This run uses the IHP SG13G2 PDK with a modified .lib file. The gates' delay, capacitance and power values were changed, so the results differ from those of the original IHP SG13G2. The other PDK files (.lef, .gds, wire RC) are unchanged.

$ cat src/rtl/register_file_pkg.sv
// ----------------------------------------------------------------------------
// register_file_pkg : shared register-file widths and the zero-register address
// Revision 1.0
// ----------------------------------------------------------------------------
`default_nettype none

package register_file_pkg;

  localparam int unsigned DATA_WIDTH_DEFAULT = 16;
  localparam int unsigned ADDR_WIDTH_DEFAULT = 4;
  localparam int unsigned REG_ZERO           = 0;

endpackage : register_file_pkg

`default_nettype wire

$ cat src/rtl/register_file_if.sv
// ----------------------------------------------------------------------------
// register_file_if : write port plus two read ports of the CPU register file
// Revision 1.0
// ----------------------------------------------------------------------------
`default_nettype none

interface register_file_if #(
  parameter int DATA_WIDTH = 16,
  parameter int ADDR_WIDTH = 4
);

  logic                  write_enable;
  logic [ADDR_WIDTH-1:0] write_addr;
  logic [DATA_WIDTH-1:0] data_in;

  logic                  read_en_a;
  logic [ADDR_WIDTH-1:0] read_addr_a;
  logic [DATA_WIDTH-1:0] read_data_a;
  logic                  read_valid_a;

  logic                  read_en_b;
  logic [ADDR_WIDTH-1:0] read_addr_b;
  logic [DATA_WIDTH-1:0] read_data_b;
  logic                  read_valid_b;

  modport master (
    output write_enable, write_addr, data_in,
    output read_en_a, read_addr_a,
    input  read_data_a, read_valid_a,
    output read_en_b, read_addr_b,
    input  read_data_b, read_valid_b
  );

  modport slave (
    input  write_enable, write_addr, data_in,
    input  read_en_a, read_addr_a,
    output read_data_a, read_valid_a,
    input  read_en_b, read_addr_b,
    output read_data_b, read_valid_b
  );

endinterface : register_file_if

`default_nettype wire

$ cat src/rtl/register_file_register.sv
// ----------------------------------------------------------------------------
// register : single storage word with load enable and synchronous active-low reset
// Revision 1.1
// ----------------------------------------------------------------------------
`default_nettype none

module register #(
  parameter int WIDTH = 16
) (
  input  wire logic             clk,
  input  wire logic             rst_n,
  input  wire logic             write_enable_i,
  input  wire logic [WIDTH-1:0] data_i,
  output logic      [WIDTH-1:0] data_o
);

  logic [WIDTH-1:0] data_q;

  always_ff @(posedge clk) begin
    if (!rst_n) begin
      data_q <= '0;
    end else if (write_enable_i) begin
      data_q <= data_i;
    end
  end

  assign data_o = data_q;

endmodule : register

`default_nettype wire

$ cat src/rtl/register_file.sv
// ----------------------------------------------------------------------------
// register_file : 2**ADDR_WIDTH x DATA_WIDTH registers, R0 reads zero, one write
//                 port, two registered read ports with write-to-read bypass
// Revision 1.0
// ----------------------------------------------------------------------------
`default_nettype none

module register_file
  import register_file_pkg::*;
#(
  parameter int DATA_WIDTH = DATA_WIDTH_DEFAULT,
  parameter int ADDR_WIDTH = ADDR_WIDTH_DEFAULT
) (
  input wire logic        clk,
  input wire logic        rst_n,
  register_file_if.slave  bus
);

  localparam int DEPTH = 2 ** ADDR_WIDTH;
  localparam logic [ADDR_WIDTH-1:0] ZERO_ADDR = ADDR_WIDTH'(REG_ZERO);

  logic [DATA_WIDTH-1:0] w_mem [DEPTH];

  assign w_mem[0] = '0;

  generate
    for (genvar i = 1; i < DEPTH; i++) begin : g_entry
      logic w_we;
      assign w_we = bus.write_enable && (bus.write_addr == ADDR_WIDTH'(i));

      register #(
        .WIDTH (DATA_WIDTH)
      ) u_reg (
        .clk            (clk),
        .rst_n          (rst_n),
        .write_enable_i (w_we),
        .data_i         (bus.data_in),
        .data_o         (w_mem[i])
      );
    end : g_entry
  endgenerate

  logic [DATA_WIDTH-1:0] read_data_a_d, read_data_a_q;
  logic [DATA_WIDTH-1:0] read_data_b_d, read_data_b_q;
  logic                  read_valid_a_q, read_valid_b_q;

  // The bypass hands the in-flight writeback straight to the reader, since the
  // storage word only picks it up on this same edge.
  always_comb begin
    read_data_a_d = w_mem[bus.read_addr_a];
    if (bus.read_addr_a == ZERO_ADDR) begin
      read_data_a_d = '0;
    end else if (bus.write_enable && (bus.write_addr == bus.read_addr_a)) begin
      read_data_a_d = bus.data_in;
    end
  end

  always_comb begin
    read_data_b_d = w_mem[bus.read_addr_b];
    if (bus.read_addr_b == ZERO_ADDR) begin
      read_data_b_d = '0;
    end else if (bus.write_enable && (bus.write_addr == bus.read_addr_b)) begin
      read_data_b_d = bus.data_in;
    end
  end

  always_ff @(posedge clk) begin
    if (!rst_n) begin
      read_data_a_q  <= '0;
      read_data_b_q  <= '0;
      read_valid_a_q <= 1'b0;
      read_valid_b_q <= 1'b0;
    end else begin
      read_valid_a_q <= bus.read_en_a;
      read_valid_b_q <= bus.read_en_b;
      if (bus.read_en_a) begin
        read_data_a_q <= read_data_a_d;
      end
      if (bus.read_en_b) begin
        read_data_b_q <= read_data_b_d;
      end
    end
  end

  assign bus.read_data_a  = read_data_a_q;
  assign bus.read_data_b  = read_data_b_q;
  assign bus.read_valid_a = read_valid_a_q;
  assign bus.read_valid_b = read_valid_b_q;

endmodule : register_file

`default_nettype wire
$ cat src/flat_wrapper.sv
// flat-port wrapper written by rule: the top's interface ports become plain ports
module register_file_flat import register_file_pkg::*;
#(
  parameter int DATA_WIDTH = DATA_WIDTH_DEFAULT,
  parameter int ADDR_WIDTH = ADDR_WIDTH_DEFAULT
)
  (clk, rst_n, bus_write_enable, bus_write_addr, bus_data_in, bus_read_en_a, bus_read_addr_a, bus_read_data_a, bus_read_valid_a, bus_read_en_b, bus_read_addr_b, bus_read_data_b, bus_read_valid_b);
  register_file_if #(.DATA_WIDTH(DATA_WIDTH), .ADDR_WIDTH(ADDR_WIDTH)) bus_i ();
  input wire logic clk;
  input wire logic rst_n;
  input wire logic [$bits(bus_i.write_enable)-1:0] bus_write_enable;
  input wire logic [$bits(bus_i.write_addr)-1:0] bus_write_addr;
  input wire logic [$bits(bus_i.data_in)-1:0] bus_data_in;
  input wire logic [$bits(bus_i.read_en_a)-1:0] bus_read_en_a;
  input wire logic [$bits(bus_i.read_addr_a)-1:0] bus_read_addr_a;
  output wire logic [$bits(bus_i.read_data_a)-1:0] bus_read_data_a;
  output wire logic [$bits(bus_i.read_valid_a)-1:0] bus_read_valid_a;
  input wire logic [$bits(bus_i.read_en_b)-1:0] bus_read_en_b;
  input wire logic [$bits(bus_i.read_addr_b)-1:0] bus_read_addr_b;
  output wire logic [$bits(bus_i.read_data_b)-1:0] bus_read_data_b;
  output wire logic [$bits(bus_i.read_valid_b)-1:0] bus_read_valid_b;
  assign bus_i.write_enable = bus_write_enable;
  assign bus_i.write_addr = bus_write_addr;
  assign bus_i.data_in = bus_data_in;
  assign bus_i.read_en_a = bus_read_en_a;
  assign bus_i.read_addr_a = bus_read_addr_a;
  assign bus_read_data_a = bus_i.read_data_a;
  assign bus_read_valid_a = bus_i.read_valid_a;
  assign bus_i.read_en_b = bus_read_en_b;
  assign bus_i.read_addr_b = bus_read_addr_b;
  assign bus_read_data_b = bus_i.read_data_b;
  assign bus_read_valid_b = bus_i.read_valid_b;
  register_file #(.DATA_WIDTH(DATA_WIDTH), .ADDR_WIDTH(ADDR_WIDTH)) u_core (.clk(clk), .rst_n(rst_n), .bus(bus_i));
endmodule
$ cat config.mk
export PLATFORM = ihp-sg13g2
export DESIGN_NAME = register_file_flat
export DESIGN_NICKNAME = d
export VERILOG_FILES = /design/src/rtl/register_file_pkg.sv /design/src/rtl/register_file_if.sv /design/src/rtl/register_file_register.sv /design/src/rtl/register_file.sv /design/src/flat_wrapper.sv
export SDC_FILE = /design/constraint.sdc
export NUM_CORES = 1
export LEC_CHECK = 0
export BUFFER_PORTS_ARGS = -buffer_cell sg13g2_buf_2
export CAP_MARGIN = 20
export CORE_MARGIN = 20
export CORE_UTILIZATION = 51
export DETAILED_ROUTE_END_ITERATION = 7
export LIB_FILES = /design/modified/sg13g2_stdcell_typ_1p20V_25C.lib
export PLACE_DENSITY = 0.72
export SLEW_MARGIN = 20
export SYNTH_ARGS = -nofsm -noshare
export SYNTH_HDL_FRONTEND = slang
export SYNTH_HIERARCHICAL = 1
export SYNTH_SLANG_ARGS = --single-unit
export TNS_END_PERCENT = 20
$ cat constraint.sdc
create_clock -name clk -period 3.7 [get_ports clk]
set_input_delay 0.74 -clock clk [delete_from_list [all_inputs] [get_ports clk]]
set_output_delay 0.74 -clock clk [all_outputs]
set_load 0.01 [all_outputs]
$ cat ihp-sg13g2_excerpts/config.mk
# Some lines of ihp-sg13g2/config.mk
# The design's config.mk overrides what is set with ?=.
export DONT_USE_CELLS += \
sg13g2_lgcp_1 \
sg13g2_sighold \
sg13g2_slgcp_1 \
sg13g2_dfrbp_2
export MIN_ROUTING_LAYER    ?= Metal2
export MAX_ROUTING_LAYER    ?= Metal5
$ cat ihp-sg13g2_excerpts/tech.lef
# Some lines of ihp-sg13g2/lef/sg13g2_tech.lef
LAYER Metal1
  TYPE ROUTING ;
  DIRECTION HORIZONTAL ;
  PITCH 0.42 ;
  WIDTH 0.16 ;
END Metal1
LAYER Metal2
  TYPE ROUTING ;
  DIRECTION VERTICAL ;
  PITCH 0.48 ;
  WIDTH 0.20 ;
END Metal2
LAYER Metal3
  TYPE ROUTING ;
  DIRECTION HORIZONTAL ;
  PITCH 0.42 ;
  WIDTH 0.20 ;
END Metal3
LAYER Metal4
  TYPE ROUTING ;
  DIRECTION VERTICAL ;
  PITCH 0.48 ;
  WIDTH 0.20 ;
END Metal4
LAYER Metal5
  TYPE ROUTING ;
  DIRECTION HORIZONTAL ;
  PITCH 0.42 ;
  WIDTH 0.20 ;
END Metal5
# Some lines of ihp-sg13g2/lef/sg13g2_stdcell.lef
SITE CoreSite
  CLASS CORE ;
  SIZE 0.48 BY 3.78 ;
END CoreSite
$ cat ihp-sg13g2_excerpts/setRC.tcl
# Some lines of ihp-sg13g2/setRC.tcl
# kohm/um and pF/um, for estimates until the routed wires are extracted.
set_layer_rc -layer Metal2 -resistance 2.53519E-03 -capacitance 1.69121E-04
set_layer_rc -layer Metal3 -resistance 1.54329E-03 -capacitance 1.82832E-04
set_layer_rc -layer Metal4 -resistance 6.31424E-04 -capacitance 1.66454E-04
set_layer_rc -layer Metal5 -resistance 6.84051E-04 -capacitance 8.57431E-05
set_wire_rc -signal -resistance 2.07259E-03 -capacitance 1.73072E-04
set_wire_rc -clock -resistance 2.48603E-03 -capacitance 1.44812E-04
$ cat ihp-sg13g2_excerpts/modified/cells.lib
/* modified .lib: these are not the original PDK's values */
/* An excerpt, not the whole library; the values are the modified ones that the flow read. It holds,
   for a selection of cell families, the type with the most total area after synthesis (run 1). It
   also covers part of the worst setup path after synthesis (run 1). Some of that path's arcs have
   their delay table, with only the index points near the path's slews and loads. Where several
   tables fit an arc's edges, the slowest sets its delay; tables that set no delay on this path are
   left out. The other tables are samples, cut to their first index points. Other cells, attributes
   and tables are omitted. */
/* /design/modified/sg13g2_stdcell_typ_1p20V_25C.lib (modified) */
library (sg13g2_stdcell_typ_1p20V_25C) {
  delay_model : table_lookup;
  capacitive_load_unit (1,pf);
  leakage_power_unit : "1pW";
  time_unit : "1ns";
  voltage_unit : "1V";
  nom_voltage : 1.2;
  power_lut_template (POWER_7x7ds1) {
    variable_1 : input_transition_time;
    variable_2 : total_output_net_capacitance;
  }
  lu_table_template (TIMING_DELAY_7x7ds1) {
    variable_1 : input_net_transition;
    variable_2 : total_output_net_capacitance;
  }
  power_lut_template (passive_POWER_7x1ds1) {
    variable_1 : input_transition_time;
  }
  cell (sg13g2_a221oi_1) {
    area : 14.5152;
    cell_leakage_power : 113.656;
    pin (Y) {
      direction : "output";
      function : "!((A1*A2)+(B1*B2)+C1)";
      timing () {
        related_pin : "A1";
        timing_sense : negative_unate;
        timing_type : combinational;
        cell_rise (TIMING_DELAY_7x7ds1) {
          index_1 ("0.0186, 0.0966");
          index_2 ("0.001, 0.0234, 0.039");
          values ( \
            "0.102518, 0.295056, 0.427124", \
            "0.129732, 0.324288, 0.456684" \
          );
        }
      }
    }
    pin (A1) {
      direction : "input";
      capacitance : 0.00219525;
    }
    pin (A2) {
      direction : "input";
      capacitance : 0.00222183;
    }
    pin (B1) {
      direction : "input";
      capacitance : 0.00216415;
    }
    pin (B2) {
      direction : "input";
      capacitance : 0.00223524;
    }
    pin (C1) {
      direction : "input";
      capacitance : 0.00211337;
    }
  }
  cell (sg13g2_and2_1) {
    area : 9.072;
    cell_leakage_power : 85.3182;
    pin (X) {
      direction : "output";
      function : "(A*B)";
      timing () {
        related_pin : "B";
        timing_sense : positive_unate;
        timing_type : combinational;
        cell_fall (TIMING_DELAY_7x7ds1) {
          index_1 ("0.0186, 0.0966");
          index_2 ("0.001, 0.0234");
          values ( \
            "0.0559148, 0.107348", \
            "0.088603, 0.141065" \
          );
        }
      }
      internal_power () {
        related_pin : "B";
        rise_power (POWER_7x7ds1) {
          index_1 ("0.0186, 0.0966");
          index_2 ("0.001, 0.0234, 0.039");
          values ( \
            "0.0055624, 0.00584888, 0.00585056", \
            "0.00538691, 0.00564337, 0.00571194" \
          );
        }
      }
    }
    pin (A) {
      direction : "input";
      capacitance : 0.0020849;
    }
    pin (B) {
      direction : "input";
      capacitance : 0.00207962;
    }
  }
  cell (sg13g2_buf_1) {
    area : 7.2576;
    pin (X) {
      direction : "output";
      function : "A";
      timing () {
        related_pin : "A";
        timing_sense : positive_unate;
        timing_type : combinational;
        cell_rise (TIMING_DELAY_7x7ds1) {
          index_1 ("0.0186, 0.0966, 0.174");
          index_2 ("0.001, 0.0234, 0.039");
          values ( \
            "0.0864796, 0.200648, 0.27647", \
            "0.144375, 0.259657, 0.335602", \
            "0.180591, 0.297155, 0.372957" \
          );
        }
      }
    }
    pin (A) {
      direction : "input";
      capacitance : 0.00215022;
    }
  }
  cell (sg13g2_buf_16) {
    area : 45.36;
    cell_leakage_power : 914.357;
    pin (X) {
      direction : "output";
      function : "A";
    }
    pin (A) {
      direction : "input";
      capacitance : 0.0161974;
    }
  }
  cell (sg13g2_dfrbpq_1) {
    area : 48.9888;
    cell_leakage_power : 239.943;
    pin (Q) {
      direction : "output";
      function : "IQ";
      timing () {
        related_pin : "CLK";
        timing_sense : non_unate;
        timing_type : rising_edge;
        cell_rise (TIMING_DELAY_7x7ds1) {
          index_1 ("0.0186, 0.0966, 0.174");
          index_2 ("0.001, 0.0234, 0.039");
          values ( \
            "0.203206, 0.288023, 0.344334", \
            "0.252048, 0.337613, 0.394074", \
            "0.285418, 0.370825, 0.427272" \
          );
        }
      }
    }
    pin (CLK) {
      direction : "input";
      capacitance : 0.00218805;
      internal_power () {
        rise_power (passive_POWER_7x1ds1) {
          index_1 ("0.0186, 0.0966");
          values ( \
            "0.0114887, 0.0110869" \
          );
        }
      }
    }
    pin (D) {
      direction : "input";
      capacitance : 0.0011215;
    }
    pin (RESET_B) {
      direction : "input";
      capacitance : 0.00401846;
    }
    ff (IQ,IQN) {
      clear : "RESET_B'";
      clocked_on : "CLK";
      next_state : "D";
    }
  }
  cell (sg13g2_inv_1) {
    area : 5.4432;
    cell_leakage_power : 47.8824;
    pin (Y) {
      direction : "output";
      function : "!(A)";
      timing () {
        related_pin : "A";
        timing_sense : negative_unate;
        timing_type : combinational;
        cell_rise (TIMING_DELAY_7x7ds1) {
          index_1 ("0.0186, 0.0966, 0.174");
          index_2 ("0.001, 0.0234");
          values ( \
            "0.0220042, 0.0908397", \
            "0.0426217, 0.136296", \
            "0.0529215, 0.172302" \
          );
        }
      }
    }
    pin (A) {
      direction : "input";
      capacitance : 0.0026954;
    }
  }
  cell (sg13g2_mux2_1) {
    area : 18.144;
    cell_leakage_power : 130.56;
    pin (X) {
      direction : "output";
      function : "(!S*A0)+(S*A1)";
      timing () {
        related_pin : "S";
        timing_sense : negative_unate;
        timing_type : combinational;
        when : "(A0 * !A1)";
        cell_fall (TIMING_DELAY_7x7ds1) {
          index_1 ("0.0186, 0.0966");
          index_2 ("0.001, 0.0234");
          values ( \
            "0.181575, 0.268136", \
            "0.22531, 0.311776" \
          );
        }
      }
      internal_power () {
        related_pin : "S";
        rise_power (POWER_7x7ds1) {
          index_1 ("0.0186, 0.0966");
          index_2 ("0.001, 0.0234, 0.039");
          values ( \
            "0.00707988, 0.00737675, 0.0073982", \
            "0.00700864, 0.00729045, 0.007336" \
          );
        }
      }
    }
    pin (A0) {
      direction : "input";
      capacitance : 0.00314202;
    }
    pin (A1) {
      direction : "input";
      capacitance : 0.00325961;
    }
    pin (S) {
      direction : "input";
      capacitance : 0.00570685;
    }
  }
  cell (sg13g2_nand2b_1) {
    area : 9.072;
    cell_leakage_power : 51.4472;
    pin (Y) {
      direction : "output";
      function : "!(!A_N*B)";
    }
    pin (A_N) {
      direction : "input";
      capacitance : 0.00190585;
    }
    pin (B) {
      direction : "input";
      capacitance : 0.00257156;
    }
  }
  cell (sg13g2_nand3b_1) {
    area : 12.7008;
    pin (Y) {
      direction : "output";
      function : "!(!A_N*B*C)";
      timing () {
        related_pin : "C";
        timing_sense : negative_unate;
        timing_type : combinational;
        cell_fall (TIMING_DELAY_7x7ds1) {
          index_1 ("0.174, 0.3294");
          index_2 ("0.001, 0.0234");
          values ( \
            "0.122316, 0.303634", \
            "0.150302, 0.35745" \
          );
        }
      }
    }
    pin (A_N) {
      direction : "input";
      capacitance : 0.00188918;
    }
    pin (B) {
      direction : "input";
      capacitance : 0.00252713;
    }
    pin (C) {
      direction : "input";
      capacitance : 0.00254136;
    }
  }
  cell (sg13g2_nor2_1) {
    area : 7.2576;
    cell_leakage_power : 65.5096;
    pin (Y) {
      direction : "output";
      function : "!(A+B)";
    }
    pin (A) {
      direction : "input";
      capacitance : 0.00291905;
    }
    pin (B) {
      direction : "input";
      capacitance : 0.0028023;
    }
  }
  cell (sg13g2_nor3_1) {
    area : 9.072;
    pin (Y) {
      direction : "output";
      function : "!(A+B+C)";
      timing () {
        related_pin : "C";
        timing_sense : negative_unate;
        timing_type : combinational;
        cell_rise (TIMING_DELAY_7x7ds1) {
          index_1 ("0.0186, 0.0966");
          index_2 ("0.001, 0.0234");
          values ( \
            "0.0665137, 0.309643", \
            "0.0967129, 0.345237" \
          );
        }
      }
    }
    pin (A) {
      direction : "input";
      capacitance : 0.00289054;
    }
    pin (B) {
      direction : "input";
      capacitance : 0.00290137;
    }
    pin (C) {
      direction : "input";
      capacitance : 0.00278281;
    }
  }
  cell (sg13g2_o21ai_1) {
    area : 9.072;
    cell_leakage_power : 72.1848;
    pin (Y) {
      direction : "output";
      function : "!((A1+A2)*B1)";
      timing () {
        related_pin : "A1";
        timing_sense : negative_unate;
        timing_type : combinational;
        cell_rise (TIMING_DELAY_7x7ds1) {
          index_1 ("0.0186, 0.0966, 0.174");
          index_2 ("0.001, 0.0234");
          values ( \
            "0.0969202, 0.324259", \
            "0.138255, 0.371246", \
            "0.165132, 0.411459" \
          );
        }
      }
    }
    pin (A1) {
      direction : "input";
      capacitance : 0.00246123;
    }
    pin (A2) {
      direction : "input";
      capacitance : 0.00243864;
    }
    pin (B1) {
      direction : "input";
      capacitance : 0.00234303;
    }
  }
  cell (sg13g2_or2_1) {
    area : 9.072;
    cell_leakage_power : 85.0223;
    pin (X) {
      direction : "output";
      function : "(A+B)";
      timing () {
        related_pin : "A";
        timing_sense : positive_unate;
        timing_type : combinational;
        cell_rise (TIMING_DELAY_7x7ds1) {
          index_1 ("0.0186, 0.0966, 0.174");
          index_2 ("0.001, 0.0234");
          values ( \
            "0.0851137, 0.184735", \
            "0.141231, 0.241642", \
            "0.17742, 0.279145" \
          );
        }
      }
    }
    pin (A) {
      direction : "input";
      capacitance : 0.00246875;
    }
    pin (B) {
      direction : "input";
      capacitance : 0.00229712;
    }
  }
  cell (sg13g2_tiehi) {
    area : 7.2576;
    cell_leakage_power : 40.6463;
    pin (L_HI) {
      direction : "output";
      function : "1";
    }
  }
  cell (sg13g2_xor2_1) {
    area : 14.5152;
    cell_leakage_power : 107.194;
    pin (X) {
      direction : "output";
      function : "(A^B)";
      timing () {
        related_pin : "A";
        timing_sense : non_unate;
        timing_type : combinational;
        cell_rise (TIMING_DELAY_7x7ds1) {
          index_1 ("0.0186, 0.0966, 0.174");
          index_2 ("0.001, 0.0234, 0.039");
          values ( \
            "0.0916129, 0.297441, 0.438411", \
            "0.13625, 0.349077, 0.490506", \
            "0.163566, 0.392543, 0.535156" \
          );
        }
      }
    }
    pin (A) {
      direction : "input";
      capacitance : 0.00608999;
    }
    pin (B) {
      direction : "input";
      capacitance : 0.00544375;
    }
  }
}
Results with the modified .lib:
* The excerpt's cells in the synthesized netlist (run 1)
** Cells by type
- dfrbpq_1 :: count 274, area 13422.9 um^2
- mux2_1 :: count 215, area 3901.0 um^2
- and2_1 :: count 262, area 2376.9 um^2
- buf_16 :: count 30, area 1360.8 um^2
- a221oi_1 :: count 57, area 827.4 um^2
- o21ai_1 :: count 58, area 526.2 um^2
- nand2b_1 :: count 45, area 408.2 um^2
- nor2_1 :: count 41, area 297.6 um^2
- buf_1 :: count 35, area 254.0 um^2
- nor3_1 :: count 17, area 154.2 um^2
- tiehi :: count 16, area 116.1 um^2
- xor2_1 :: count 8, area 116.1 um^2
- nand3b_1 :: count 5, area 63.5 um^2
- inv_1 :: count 11, area 59.9 um^2
- or2_1 :: count 3, area 27.2 um^2
- types not in the excerpt (17) :: count 354, area 6799.7 um^2
- total :: count 1431, area 30711.7 um^2

* Cell delays on the worst setup path before layout (run 1)
No wires, ideal clock.
** Launch
- Path kind :: input -> register
- Arrival at the input port :: 0.7400 ns
** Arcs
- buf_1 :: pins A->X, edge in and out rise->rise, input slew 0.0000 ns, fanout 5, load 0.0134 pF, cell delay 0.1357 ns, arrival at the output 0.8757 ns
- buf_1 :: pins A->X, edge in and out rise->rise, input slew 0.1106 ns, fanout 10, load 0.0271 pF, cell delay 0.2842 ns, arrival at the output 1.1599 ns
- nand3b_1 :: pins C->Y, edge in and out rise->fall, input slew 0.2068 ns, fanout 1, load 0.0021 pF, cell delay 0.1376 ns, arrival at the output 1.2975 ns
- buf_1 :: pins A->X, edge in and out fall->fall, input slew 0.0728 ns, fanout 4, load 0.0109 pF, cell delay 0.1746 ns, arrival at the output 1.4721 ns
- nor3_1 :: pins C->Y, edge in and out fall->rise, input slew 0.0774 ns, fanout 1, load 0.0165 pF, cell delay 0.2600 ns, arrival at the output 1.7321 ns
- buf_16 :: pins A->X, edge in and out rise->rise, input slew 0.2941 ns, fanout 7, load 0.0510 pF, cell delay 0.2718 ns, arrival at the output 2.0039 ns
- buf_16 :: pins A->X, edge in and out rise->rise, input slew 0.0679 ns, fanout 10, load 0.0576 pF, cell delay 0.1585 ns, arrival at the output 2.1624 ns
- mux2_1 :: pins S->X, edge in and out rise->fall, input slew 0.0527 ns, fanout 1, load 0.0020 pF, cell delay 0.2047 ns, arrival at the output 2.3672 ns
- and2_1 :: pins B->X, edge in and out fall->fall, input slew 0.0433 ns, fanout 1, load 0.0011 pF, cell delay 0.0666 ns, arrival at the output 2.4337 ns
** At the end point
- Data arrival time :: 2.4337 ns
- Required time :: 3.5482 ns
- Path slack :: 1.1145 ns

Results with the modified .lib:
==> results of run 1 <==
==> synth_stat cells (all sizes together), types with 3 or more instances <==
cell,count,area [sq um]
and2,262,2380
o21ai,58,526
nand2b,45,408
mux2,305,5700
nor4,14,174
or2,3,27.2
nand4,12,131
xor2,8,116
a22oi,18,195
a221oi,57,827
nor2,41,298
mux4,76,2900
buf,125,2480
nand3b,5,63.5
nand2,30,225
a21oi,16,145
a21o,4,50.8
nand3,3,27.2
dfrbpq,274,13400
nor2b,30,283
nor3,17,154
tiehi,16,116
inv,11,59.9
==> registers in the layout, summed over array words and instances (netlist names) <==
signal / cells
u_core/g_entry.u_reg/data_o: 240
u_core/bus.read_data_b: 16
u_core/bus.read_valid_b: 1
u_core/bus.read_data_a: 16
u_core/bus.read_valid_a: 1
==> metal layers <==
layer,share of wire,global-route usage
Metal3,0.47,0.185
Metal5,0.0034,0.00127
Metal2,0.48,0.256
Metal4,0.046,0.00441
==> layout make-up <==
| type | instances | area (sq um) |
|---|---|---|
| clock buffers | 50 | 2070 |
| fillers | 2989 | 24700 |
| inverters | 11 | 59.9 |
| multi-input cells | 1005 | 14600 |
| flip-flops and latches | 274 | 13400 |
| tie cells | 274 | 1990 |
| repair buffers | 272 | 2310 |
==> cell families after synthesis <==
family          share of synthesized area
simple gates                        0.136
mux                                 0.280
flops                               0.437
compound gates                     0.0568
buf+inv                            0.0827
other cells                       0.00378
xor+xnor                          0.00378
==> final timing paths <==
path,startpoint,end,slack (ns),cells past startpoint
worst max-delay path,bus_write_enable,u_core/g_entry[3].u_reg/data_o[14]$_SDFFE_PN0P_,1.29,7
worst min-delay path,bus_read_en_a,u_core/bus.read_valid_a$_SDFF_PN0_,0.41,2
worst max register to register,u_core/g_entry[14].u_reg/data_o[13]$_SDFFE_PN0P_,u_core/bus.read_data_a[13]$_SDFFE_PN0P_,2.31,5
worst min register to register,u_core/bus.read_data_a[6]$_SDFFE_PN0P_,u_core/bus.read_data_a[6]$_SDFFE_PN0P_,0.41,2
==> power by group through the flow <==
stage	registers [uW]	clock network [uW]	logic [uW]
after global placement	4300	0	470
after CTS	4240	2280	478
after floorplan	4290	0	332
after detailed placement	4300	0	475
after global routing	4240	2380	527
final	4240	2280	490
==> stage by stage <==
stage                     hold slack (ns)  power [uW]  instance area [sq um]
after floorplan                     0.377        4620                  32600
after global placement              0.377        4770                  32400
after detailed placement            0.391        4780                  32400
after CTS                           0.371        6990                  34500
after global routing                0.351        7150                  34500
final                               0.408        7000                  34500
==> worst max-delay path, stage by stage <==
cell and delay, ns:
buf_2 0.18, inv_1 0.14, nor3_1 0.28, nor2b_1 0.73
buf_8 0.45, mux2_1 0.25, and2_1 0.08
==> impl_metrics.py, run 1 <==
metrics = {
    "run_status": {
        "status": "finished clean",
    },
    "cells_and_area": {
        "layoutNonFillerInstCount": 1886,
        "final_util": 0.582,
        "drive_gt1_frac": 0.134,
        "areaGrowthSynthToFinish_pct": 12.3,
        "diodes": 0,
        "final_cell_mix": "dfrbpq_1, tiehi, and2_1",
        "fin_nets": 1915,
    },
    "grt": {
        "overflow": 0,
        "grt_pass1_wl_um": 101000,
        "antenna_found_initial": 0,
        "grt_max_degree": 9,
        "grtUsageTotal": 0.110,
        "grt_pass1_vias": 12800,
    },
    "pwr": {
        "peakVddDrop_mv": 4.08,
        "power.density_mw_per_mm2": 203,
        "pwr-share-seq": 0.605,
        "switchingPower_uw": 1150,
        "p_clk_frac": 0.325,
        "combPwrFrac": 0.070,
        "power_leakage_uw": 1.18,
        "swShare": 0.164,
        "p_int_uw": 5850,
    },
    "die": {
        "rows": 64,
        "taps": 0,
        "initial_utilization": 0.519,
        "io_pins": 67,
        "die-area_sq_mm": 0.0815,
        "dieWidth_um": 285,
        "core_sq_mm": 0.0592,
        "fp.dieH_um": 285,
    },
    "clock_network": {
        "cts_resized": 0,
        "cts_tree": "built",
        "clk_path_buf_depth": 3,
        "cts_setup_buffers": 0,
        "htree_num_levels": 3,
        "path_clk_slew_ns": 0.05,
        "ctsHoldBuffers": 0,
        "numCtsBuffers": 44,
        "clkSinkCount": 274,
        "clk_latency_ns": 0.61,
        "ctsRootBufferMaster": "buf_8",
    },
    "place": {
        "dp_hpwl_um": 52600,
        "place_ws_ns": 0.724,
        "io_buffer_count": 66,
        "dp_cells": 1836,
        "gp_congestion": 0.525,
    },
    "worst_setup_path": {
        "cp_data_required_time_ns": 4.15,
        "start_kind": "primary input",
        "crit_arrival_ns": 2.86,
        "path_max_fanout": 8,
        "end_kind": "flip-flop",
        "critical_path_class": "in -> reg",
    },
    "sta": {
        "fmax_mhz": 415,
        "tightestPinTransition_ns": 0.834,
        "period_share": 0.651,
        "skew_ns": 0.0157,
        "fin_setup_tns_ns": 0,
        "rsz0062_at_grt": "false",
        "drv_fanout": 0,
        "slew_violations": 0,
        "timing_hold_violations_final": 0,
        "slew_headroom": 0.667,
        "finalSetupViolations": 0,
        "setup_slack_ns": 1.29,
        "fin_crit_ns": 2.41,
    },
    "drt": {
        "drtIter0Drc": 803,
        "wire_per_inst_um": 36.6,
        "vias_per_cell": 6.54,
        "postRouteAntennaNets": 0,
        "metal2_length_um": 33100,
        "wl_metal3_um": 32500,
        "firstDrtPassIters": 4,
        "route.metal4.wl_um": 3180,
        "totalWireLength_um": 69000,
        "vias": 12300,
        "drc": 0,
    },
    "hold_path": {
        "hp-class": "in -> reg",
    },
    "yosys": {
        "synth-seq-cells": 274,
        "avgSynthCellArea_sq_um": 21.5,
        "netlist_instances": 1431,
        "netlist_area_sq_mm": 0.0307,
        "yosysSeqAreaShare": 0.437,
        "synthFlopType": "dfrbpq_1",
        "synth_cell_types": 32,
        "synth-warning-count": 19,
    },
    "run": {
        "drv_cap": 0,
    },
}
No activity file was read; power rests on OpenSTA's default activity.
==> run 2: changes to the inputs <==
--- a/config.mk
+++ b/config.mk
@@ -5,13 +5,14 @@
 export SDC_FILE = /design/constraint.sdc
 export NUM_CORES = 1
 export LEC_CHECK = 0
+export ABC_AREA = 1
 export BUFFER_PORTS_ARGS = -buffer_cell sg13g2_buf_2
 export CAP_MARGIN = 20
 export CORE_MARGIN = 20
 export CORE_UTILIZATION = 51
 export DETAILED_ROUTE_END_ITERATION = 7
 export LIB_FILES = /design/modified/sg13g2_stdcell_typ_1p20V_25C.lib
-export PLACE_DENSITY = 0.72
+export PLACE_DENSITY = 0.75
 export SLEW_MARGIN = 20
 export SYNTH_ARGS = -nofsm -noshare
 export SYNTH_HDL_FRONTEND = slang
==> constraint.sdc (replaced) <==
create_clock -name clk -period 2.2 [get_ports clk]
set_input_delay 0.44 -clock clk [delete_from_list [all_inputs] [get_ports clk]]
set_output_delay 0.44 -clock clk [all_outputs]
set_load 0.01 [all_outputs]
Results with the modified .lib:
==> run 2 against run 1 <==
  * Clock skew grew 0.0035 ns
  * Largest cell class unchanged
  * Via count grew 42%
  * Cell area grew 9.8%
  * Largest power group unchanged
  * First-iteration DRC count grew 86%
  * Combinational power grew 97%
  * Sequential power grew 68%
  * Sequential share of layout area shrank 3.5 points
  * Count of clock-buffer cells in the layout is the same
  * Critical endpoint is now u_core/bus.read_data_b[1]$_SDFFE_PN0P_
  * Core utilization grew 1.3 points
  * Critical path type unchanged
==> impl_metrics.py, run 2 <==
metrics = {
    "run_status": {
        "status": "finished clean",
    },
    "clock_network": {
        "clk_path_buf_depth": 3,
        "path_clk_slew_ns": 0.05,
        "cts_setup_buffers": 0,
        "htree_num_levels": 3,
        "ctsHoldBuffers": 0,
        "clk_latency_ns": 0.61,
        "ctsRootBufferMaster": "buf_8",
        "cts_tree": "built",
        "numCtsBuffers": 44,
        "clkSinkCount": 274,
    },
    "worst_setup_path": {
        "crit_top_cell": "nand2_1",
        "path_max_fanout": 8,
        "crit_arrival_ns": 2.50,
        "path_cells": "buf_2 > buf_8 > buf_8 > buf_1 > buf_2 > buf_1 > nand2_1 > o21ai_1 > a21oi_1 > a21oi_1 > nand2_1 > nand2_1 > nand2_1 > a21oi_1",
        "cpPeakStageDelay_ns": 0.29,
        "reg2reg_depth": 9,
        "endpoint": "u_core/bus.read_data_b[1]$_SDFFE_PN0P_",
        "cp_data_required_time_ns": 2.64,
        "end_kind": "flip-flop",
        "start_kind": "primary input",
        "worstReg2RegStart": "u_core/g_entry[10].u_reg/data_o[12]$_SDFFE_PN0P_",
        "crit_start": "bus_read_addr_b[0]",
        "worstReg2RegEnd": "u_core/bus.read_data_a[12]$_SDFFE_PN0P_",
        "rrSetupSlack_ns": 0.89,
        "critPathSlowestCell": "buf_2",
        "critical_path_class": "in -> reg",
    },
    "pwr": {
        "power_leakage_uw": 1.22,
        "peakVddDrop_mv": 7.74,
        "power.density_mw_per_mm2": 316,
        "power_uw": 12000,
    },
    "sta": {
        "slew_violations": 0,
        "slew_headroom": 0.822,
        "skew_ns": 0.0192,
        "timing_hold_violations_final": 0,
        "finalSetupViolations": 0,
        "fin_setup_tns_ns": 0,
        "timing.hold.ws_ns": 0.162,
        "period_share": 0.934,
        "fin_crit_ns": 2.06,
        "tightestPinTransition_ns": 0.446,
        "rsz0062_at_grt": "false",
        "drv_fanout": 0,
        "fmax_mhz": 487,
    },
    "yosys": {
        "synthFlopType": "dfrbpq_1",
        "yosysTopAreaCell": "dfrbpq_1",
        "synth-seq-cells": 274,
        "synth_area_leaders": "dfrbpq_1, nand2_1, a21oi_1",
        "netlist_area_sq_mm": 0.0333,
        "netlist_instances": 2203,
        "synth_cell_types": 26,
        "yosysMostFrequentCell": "nand2_1",
        "synth_top_area_frac": 0.404,
        "avgSynthCellArea_sq_um": 15.1,
        "yosysSeqAreaShare": 0.404,
        "synth-warning-count": 19,
        "yosys-top-cells-count": "nand2_1, a21oi_1, dfrbpq_1, a21oi_2, nand2_2",
    },
    "drt": {
        "vias": 17500,
        "wl_metal3_um": 39700,
        "route.metal4.wl_um": 8380,
        "wire_per_inst_um": 31.5,
        "firstDrtPassIters": 5,
        "drc": 0,
        "metal2_length_um": 38400,
        "drtIter0Drc": 1496,
        "postRouteAntennaNets": 0,
        "totalWireLength_um": 87000,
        "vias_per_cell": 6.34,
    },
    "cells_and_area": {
        "diodes": 0,
        "final-seq-area_sq_mm": 0.0134,
        "drive_gt1_frac": 0.221,
        "fin_nets": 2794,
        "areaGrowthSynthToFinish_pct": 13.8,
        "largest_register_ff_count": 240,
        "final_cell_mix": "nand2_1, a21oi_1, dfrbpq_1, tiehi, buf_1",
        "fillers": 3447,
        "layoutNonFillerInstCount": 2765,
        "multi_input_area_sq_mm": 0.0149,
        "final_common_cell": "nand2_1",
    },
    "grt": {
        "antenna_found_initial": 0,
        "grt_pass1_vias": 16900,
        "grt_pass1_wl_um": 128000,
        "overflow": 0,
        "grtUsageTotal": 0.127,
        "grt_max_degree": 9,
    },
    "place": {
        "gp_congestion": 0.608,
        "dp_cells": 2715,
        "io_buffer_count": 66,
        "dp_hpwl_um": 70900,
    },
    "die": {
        "die-area_sq_mm": 0.0872,
        "taps": 0,
        "fp.dieH_um": 295,
        "rows": 66,
        "io_pins": 67,
        "core_sq_mm": 0.0636,
        "dieWidth_um": 295,
        "initial_utilization": 0.523,
    },
    "run": {
        "drv_cap": 0,
    },
    "hold_path": {
        "hp-class": "in -> reg",
    },
}
==> run 2: cell count changes after synthesis, sizes merged, moves of 24 or more <==
cell / previous run / this run
a21oi: 16 / 540
a221oi: 57 / 33
and2: 262 / 7
buf: 125 / 158
inv: 11 / 153
mux2: 305 / 0
mux4: 76 / 0
nand2: 30 / 736
nand3: 3 / 64
nor2b: 30 / 0
o21ai: 58 / 102
==> run 2: cell families after synthesis <==
group	Yosys count	synth area share
other	16	0.00349
flip-flops	274	0.404
AND/OR/NAND/NOR	891	0.220
XOR/XNOR	3	0.00131
AO/OA/AOI/OAI	708	0.228
buffers and inverters	311	0.143
==> run 2: where the power goes <==
group	total [uW]	internal [uW]	switching [uW]
clock network	3860	2410	1450
registers	7140	7090	50.4
logic	965	313	652
==> run 2: worst max-delay path, delay by kind of cell <==
kind | cells | cell delay (ns)
AOI/OAI and AO/OA | 4 | 0.48
buffers and inverters | 6 | 1.25
and+or+nand+nor | 4 | 0.33
==> run 2: how the worst min path moves through the flow <==
stage	startpoint	to	slack [ns]	cells past startpoint
detailed placement	u_core/g_entry[10].u_reg/data_o[5]$_SDFFE_PN0P_	u_core/g_entry[10].u_reg/data_o[5]$_SDFFE_PN0P_	0.36	2
floorplan	u_core/g_entry[10].u_reg/data_o[1]$_SDFFE_PN0P_	u_core/g_entry[10].u_reg/data_o[1]$_SDFFE_PN0P_	0.34	2
global route	bus_data_in[14]	u_core/g_entry[3].u_reg/data_o[14]$_SDFFE_PN0P_	0.12	3
global placement	u_core/g_entry[7].u_reg/data_o[1]$_SDFFE_PN0P_	u_core/g_entry[7].u_reg/data_o[1]$_SDFFE_PN0P_	0.35	2
CTS	bus_data_in[8]	u_core/g_entry[1].u_reg/data_o[8]$_SDFFE_PN0P_	0.13	3
finish	bus_data_in[14]	u_core/g_entry[3].u_reg/data_o[14]$_SDFFE_PN0P_	0.16	3
==> run 2: layout make-up <==
class	instances	share of cell area
repair buffers	412	0.114
tie cells	274	0.0525
clock buffers	50	0.0547
flip-flops and latches	274	0.355
inverters	153	0.0288
multi-input cells	1602	0.395
==> run 2: repair_timing <==
action                                 CTS  global route
setup endpoints to repair                0             1
gates resized for setup                  0             1
endpoints found under the hold margin    0             0
==> run 2: layer usage <==
metal | global-route usage | part of all wire | vias to the layer above
Metal1 | - | - | 8361
Metal2 | 0.293 | 0.44 | 8000
Metal3 | 0.211 | 0.46 | 1114
Metal4 | 0.0128 | 0.096 | 54
Metal5 | 0.000817 | 0.0055 | -
==> run 2: per-stage QoR <==
step                worst slack [ns]  utilization  instance area (sq um)
global placement             -0.0675        0.562                  35700
global route                  0.0491        0.595                  37900
detailed placement            -0.475        0.563                  35800
floorplan                      0.592            -                  35100
CTS                            0.150        0.595                  37900
finish                         0.145        0.595                  37900
